==> src/rtl/mmcm_drp_reconfig.sv <==
// mmcm_drp_reconfig: reprograms the integer divider of one MMCM output over DRP.
// Holds the MMCM in reset, read-modify-writes the two clock-output registers,
// releases reset and waits for LOCKED.
// Optional lock watchdog: define MMCM_DRP_LOCK_TIMEOUT_EN.
module mmcm_drp_reconfig #(
    parameter int unsigned DRDY_TIMEOUT = 255,
    parameter int unsigned LOCK_TIMEOUT = 65535
) (
    input  logic        CLKIN1,
    input  logic        RST_N,
    input  logic        START,
    input  logic [2:0]  OUT_SEL,
    input  logic [6:0]  DIVIDE,
    output logic        BUSY,
    output logic        DONE,
    output logic        ERR,
    output logic [6:0]  DADDR,
    output logic        DEN,
    output logic        DWE,
    output logic [15:0] DI,
    input  logic [15:0] DO,
    input  logic        DRDY,
    output logic        MMCM_RST,
    input  logic        LOCKED
);

    localparam int unsigned MAX_TO = (DRDY_TIMEOUT > LOCK_TIMEOUT) ? DRDY_TIMEOUT : LOCK_TIMEOUT;
    localparam int unsigned CW     = $clog2(MAX_TO + 1);

    typedef enum logic [3:0] {
        S_IDLE,
        S_ASSERT_RST,
        S_RD1,
        S_WAIT_RD1,
        S_WR1,
        S_WAIT_WR1,
        S_RD2,
        S_WAIT_RD2,
        S_WR2,
        S_WAIT_WR2,
        S_RELEASE,
        S_WAIT_LOCK
    } state_t;

    state_t          r_state;
    logic [2:0]      r_sel;
    logic [6:0]      r_div;
    logic [CW-1:0]   r_cnt;

    logic            w_legal;
    logic [6:0]      w_addr1;
    logic [6:0]      w_addr2;
    logic            w_div1;
    logic [5:0]      w_high;
    logic [5:0]      w_low;
    logic            w_edge;
    logic            w_nocount;
    logic            w_drdy_to;

    assign w_legal   = (OUT_SEL != 3'd7) && (DIVIDE != 7'd0) && (DIVIDE != 7'd127);

    // DIVIDE=1 is a bypassed counter: fixed 1/1 counts with NO_COUNT set.
    assign w_div1    = (r_div == 7'd1);
    assign w_high    = w_div1 ? 6'd1 : r_div[6:1];
    assign w_low     = w_div1 ? 6'd1 : r_div[6:1] + {5'd0, r_div[0]};
    assign w_edge    = w_div1 ? 1'b0 : r_div[0];
    assign w_nocount = w_div1;

    assign w_addr2   = w_addr1 + 7'd1;
    assign w_drdy_to = (r_cnt == CW'(DRDY_TIMEOUT - 1));

`ifdef MMCM_DRP_LOCK_TIMEOUT_EN
    logic w_lock_to;
    assign w_lock_to = (r_cnt == CW'(LOCK_TIMEOUT - 1));
`endif

    // Map the latched output select to its first (REG1) DRP address.
    always_comb begin
        w_addr1 = 7'h12;
        case (r_sel)
            3'd0:    w_addr1 = 7'h08;
            3'd1:    w_addr1 = 7'h0A;
            3'd2:    w_addr1 = 7'h0C;
            3'd3:    w_addr1 = 7'h0E;
            3'd4:    w_addr1 = 7'h10;
            3'd5:    w_addr1 = 7'h06;
            default: w_addr1 = 7'h12;
        endcase
    end

    // Reconfiguration sequencer with registered DRP, reset and status outputs.
    always_ff @(posedge CLKIN1 or negedge RST_N) begin
        if (!RST_N) begin
            r_state  <= S_IDLE;
            r_sel    <= '0;
            r_div    <= '0;
            r_cnt    <= '0;
            BUSY     <= 1'b0;
            DONE     <= 1'b0;
            ERR      <= 1'b0;
            DADDR    <= '0;
            DEN      <= 1'b0;
            DWE      <= 1'b0;
            DI       <= '0;
            MMCM_RST <= 1'b0;
        end else begin
            DEN  <= 1'b0;
            DWE  <= 1'b0;
            DONE <= 1'b0;
            ERR  <= 1'b0;
            case (r_state)
                S_IDLE: begin
                    r_cnt <= '0;
                    if (START) begin
                        if (w_legal) begin
                            r_sel    <= OUT_SEL;
                            r_div    <= DIVIDE;
                            BUSY     <= 1'b1;
                            MMCM_RST <= 1'b1;
                            r_state  <= S_ASSERT_RST;
                        end else begin
                            ERR <= 1'b1;
                        end
                    end
                end
                S_ASSERT_RST: begin
                    DEN     <= 1'b1;
                    DADDR   <= w_addr1;
                    r_state <= S_RD1;
                end
                S_RD1: begin
                    r_cnt   <= '0;
                    r_state <= S_WAIT_RD1;
                end
                S_WR1: begin
                    r_cnt   <= '0;
                    r_state <= S_WAIT_WR1;
                end
                S_RD2: begin
                    r_cnt   <= '0;
                    r_state <= S_WAIT_RD2;
                end
                S_WR2: begin
                    r_cnt   <= '0;
                    r_state <= S_WAIT_WR2;
                end
                // All four DRP waits share the DRDY watchdog; only the next access differs.
                S_WAIT_RD1, S_WAIT_WR1, S_WAIT_RD2, S_WAIT_WR2: begin
                    if (DRDY) begin
                        r_cnt <= '0;
                        case (r_state)
                            S_WAIT_RD1: begin
                                DEN     <= 1'b1;
                                DWE     <= 1'b1;
                                DADDR   <= w_addr1;
                                DI      <= (DO & 16'hF000) | {4'h0, w_high, w_low};
                                r_state <= S_WR1;
                            end
                            S_WAIT_WR1: begin
                                DEN     <= 1'b1;
                                DADDR   <= w_addr2;
                                r_state <= S_RD2;
                            end
                            S_WAIT_RD2: begin
                                DEN     <= 1'b1;
                                DWE     <= 1'b1;
                                DADDR   <= w_addr2;
                                DI      <= (DO & 16'hFF3F) | {8'h00, w_edge, w_nocount, 6'h00};
                                r_state <= S_WR2;
                            end
                            default: begin
                                MMCM_RST <= 1'b0;
                                r_state  <= S_RELEASE;
                            end
                        endcase
                    end else if (w_drdy_to) begin
                        r_cnt    <= '0;
                        ERR      <= 1'b1;
                        BUSY     <= 1'b0;
                        MMCM_RST <= 1'b0;
                        r_state  <= S_IDLE;
                    end else begin
                        r_cnt <= r_cnt + CW'(1);
                    end
                end
                S_RELEASE: begin
                    r_cnt   <= '0;
                    r_state <= S_WAIT_LOCK;
                end
                S_WAIT_LOCK: begin
                    if (LOCKED) begin
                        r_cnt   <= '0;
                        DONE    <= 1'b1;
                        BUSY    <= 1'b0;
                        r_state <= S_IDLE;
                    end
`ifdef MMCM_DRP_LOCK_TIMEOUT_EN
                    else if (w_lock_to) begin
                        r_cnt   <= '0;
                        ERR     <= 1'b1;
                        BUSY    <= 1'b0;
                        r_state <= S_IDLE;
                    end else begin
                        r_cnt <= r_cnt + CW'(1);
                    end
`endif
                end
                default: begin
                    r_cnt    <= '0;
                    BUSY     <= 1'b0;
                    MMCM_RST <= 1'b0;
                    r_state  <= S_IDLE;
                end
            endcase
        end
    end

endmodule

==> config.mk <==
export PLATFORM = ihp-sg13g2
export DESIGN_NAME = mmcm_drp_reconfig
export DESIGN_NICKNAME = d
export VERILOG_FILES = /design/src/rtl/mmcm_drp_reconfig.sv
export SDC_FILE = /design/constraint.sdc
export NUM_CORES = 1
export LEC_CHECK = 0
export BUFFER_PORTS_ARGS = -buffer_cell sg13g2_buf_2
export CAP_MARGIN = 40
export CORE_UTILIZATION = 30
export CTS_BUF_LIST = sg13g2_buf_4
export DETAILED_ROUTE_END_ITERATION = 6
export GPL_TIMING_DRIVEN = 0
export HOLD_SLACK_MARGIN = 0.06
export MAX_ROUTING_LAYER = Metal4
export PLACE_DENSITY = 0.59
export SETUP_SLACK_MARGIN = 0.02
export SLEW_MARGIN = 20
export SYNTH_ARGS = -nofsm -noshare
export SYNTH_HDL_FRONTEND = slang
export SYNTH_SLANG_ARGS = --single-unit
==> constraint.sdc <==
create_clock -name CLKIN1 -period 1.25 [get_ports CLKIN1]
set_clock_uncertainty 0.1 [all_clocks]
set_input_delay 0.0625 -clock CLKIN1 [delete_from_list [all_inputs] [get_ports CLKIN1]]
set_output_delay 0.0625 -clock CLKIN1 [all_outputs]
set_load 0.01 [all_outputs]
==> results.toml <==
[clocking]
cts_buffers = 17
path_clk_slew_ps = 50
cts.path.max_buffers = 2
cts-root-buf = "buf_4"
clkSinkCount = 57
cts_tree = "done"
clk_latency_ps = 280
htree_levels = 4

[yosys]
synth_top_area_share_pct = 51.2
yosysTopAreaCell = "dfrbpq_1"
synthTopCellsByArea = "dfrbpq_1 (51%), mux2_1 (11%), o21ai_1 (4.2%)"
yosysWarningCount = 1
synthCells = 309
synthFlopType = "dfrbpq_1"
ys_ff_latch = 57
netlist_area_um2 = 5460
seq_area_frac_synth_pct = 51.2
post_synth.cell_area_avg_um2 = 17.7
ys_types = 32

[placed_design]
port_buffers = 54
dp.cells = 386
hpwl_um = 8340
gp_congestion = 0.582

[worst_setup_path]
crit_path_end_kind = "flop"
cp_num_buf_inv = 4
crit_fanout = 8
worst-setup-path-type = "flop to flop"
path_delay_family = "simple AND/OR/NAND/NOR gates"
cp.arrival_ps = 1410
path_cells = "nand4_1 > buf_4 > nor4_2 > buf_2 > a21oi_2 > buf_8 > buf_16 > or4_1"
slowest_stage = "dfrbpq_2"
slowest_delay_ps = 190
crit_path_start_kind = "flop"
cp.required_ps = 1320

[cells_and_area]
fin_cells = 496
syn_to_final_growth_pct = 45.7
fillers = 1045
fin_nets = 522
drive_gt1_share_pct = 29.2
regArea_um2 = 2810
diodes = 0
multi_input_area_um2 = 2570

[sta]
fin_crit_sh_pct = 107
slew-limit-headroom_pct = 86.4
finalSetupTns_ps = -737
fmax_ghz = 0.746
drv_fanout = 1
hold_violations = 0
worst_pin_slew_ps = 342
drv_slew = 0
setup_viol = 25
min_period_ps = 1340
setup_ws_ps = -89.7
rsz0062_at_grt = "yes"

[grt]
grt_max_degree = 17
grt_pass1_vias = 2929
antenna_found_initial = 0
track_usage_pct = 8.26
grt_pass1_wl_um = 19200
overflow = 0

[pwr]
power.net_switching_mw = 2.02
intPower_mw = 5.61
comb_power_share_pct = 39.1
swShare_pct = 26.5
clockPowerShare_pct = 13.1
leakage_nw = 679
seq_power_share_pct = 47.8
powerDensity_nw_per_um2 = 960
finalPower_mw = 7.63
ir_drop_v = 0.00922

[routing]
dr.pass1.iters = 4
ant_nets = 0
vias = 2906
vias_per_cell = 5.86
drt-initial-drc-count = 144
drc_errors = 0
routed_wl_um = 12700
wl_per_cell_um = 25.5

[floorplanning]
start_util_pct = 30.7
io_pins = 60
core_area_um2 = 17800
die_w_um = 170
die_h_um = 170
die_area_um2 = 28900
rows = 35
taps = 0

[outcome]
outcome = "complete, but fails checks"
violations = "max-fanout violations, negative setup slack"

[worst_hold_path]
hp-class = "primary input to flop"

[run]
max-cap-violations = 0
[cell usage in the layout, fill, tap and decap left out, types with 17 or more instances in the layout]
| cell type | n |
|---|---|
| mux2_1 | 34 |
| dfrbpq_1 | 48 |
| buf_1 | 56 |
| inv_1 | 20 |
| o21ai_1 | 25 |
| dlygate4sd3_1 | 29 |
| a21oi_1 | 19 |
| buf_2 | 67 |
| buf_4 | 20 |
| nand2_1 | 21 |
| buf_8 | 17 |
[metrics by stage]
stage | hold WS [ps] | area [um2] | util [%] | worst slack [ps]
after floorplan | 58.1 | 5470 | - | -60.4
after global placement | 158 | 5960 | 33.5 | -278
after detailed placement | 158 | 6120 | 34.4 | -648
after CTS | 104 | 7530 | 42.3 | -55.3
after global routing | 132 | 7950 | 44.7 | -178
final | 107 | 7950 | 44.7 | -89.7
[area by class of cell]
type	instances	share of cell area [%]
multi-input combinational	222	32.3
inverter	13	0.890
timing repair buffer	166	25.4
tie	2	0.183
buffer	12	2.30
clock buffer	17	3.10
sequential	57	35.3
clock inverter	7	0.479
[sequential cells by signal, summed over array words and instances (netlist names)]
name and cells:
r_div 7, DWE 1, DI 16, ERR 1
BUSY 1, DEN 1, MMCM_RST 1, r_state 4
DONE 1, r_cnt 16, r_sel 3, DADDR 5
[cell usage after synthesis (2+ instances only)]
cell       n
nand2_1   26
nor4_1     6
nand3b_1   2
nand3_1   11
xnor2_1    2
dfrbpq_1  57
o21ai_1   25
nor2_1    18
and2_1     5
or2_1      4
a21oi_1   22
nor3_1     5
a22oi_1    3
inv_1     13
buf_1     11
buf_2      4
or4_1      2
and3_1     5
a221oi_1   6
nand4_1    5
nor2b_1   13
mux2_1    34
a21o_1     4
and4_1     3
xor2_1     9
nand2b_1   8
[what timing repair did]
item                                   4_1_cts  5_1_grt
pin swaps                                   21       18
setup buffers                               42       20
endpoints found under the hold margin       31        0
resized for setup                           62       36
hold buffers                                29        0
cloned                                       0        0
setup endpoints to repair                   56       42
[final timing paths]
path	start	endpoint	slack, ps	cells past startpoint
worst max-delay path	r_cnt[5]	r_state[0]	-90	8
worst min-delay path	OUT_SEL[1]	MMCM_RST	110	5
worst max register to register	r_cnt[5]	r_state[0]	-90	8
max in group asynchronous	RST_N	r_div[4]	90	5
min in group asynchronous	RST_N	r_cnt[7]	410	3
worst min register to register	DADDR[0]	DADDR[0]	190	2
[layer usage]
layer	up-vias	wire length (um)	GRT usage (%)
Metal1	1505	-	-
Metal2	1321	6850	15.5
Metal3	80	5390	8.98
Metal4	0	411	0.127
Metal5	-	0	-
[tightest hold or removal path, delay by kind of cell]
family,cells,cell delay (ps)
AO/OA/AOI/OAI,2,140
buffers and inverters,1,60
AND/OR/NAND/NOR,2,190
[power by group through the flow]
stage | registers (mW) | logic, mW | clock network (mW)
detailed placement | 3.66 | 2.08 | 0
global route | 3.71 | 3.23 | 1.10
floorplan | 3.66 | 1.31 | 0
global placement | 3.66 | 1.98 | 0
finish | 3.65 | 2.99 | 0.997
CTS | 3.65 | 2.57 | 1.02
[logic make-up (layout without fill, tap and decap cells)]
group	after synthesis	count (layout)	share of synthesized area (%)
AOI/OAI and AO/OA	61	61	11.2
xor gates and xnor gates	11	11	2.93
buffers and inverters	29	215	3.69
and+or+nand+nor	116	116	19.6
DFF	57	57	51.2
other	1	2	0.133
muxes	34	34	11.3
(Power assumes the default switching activity.)
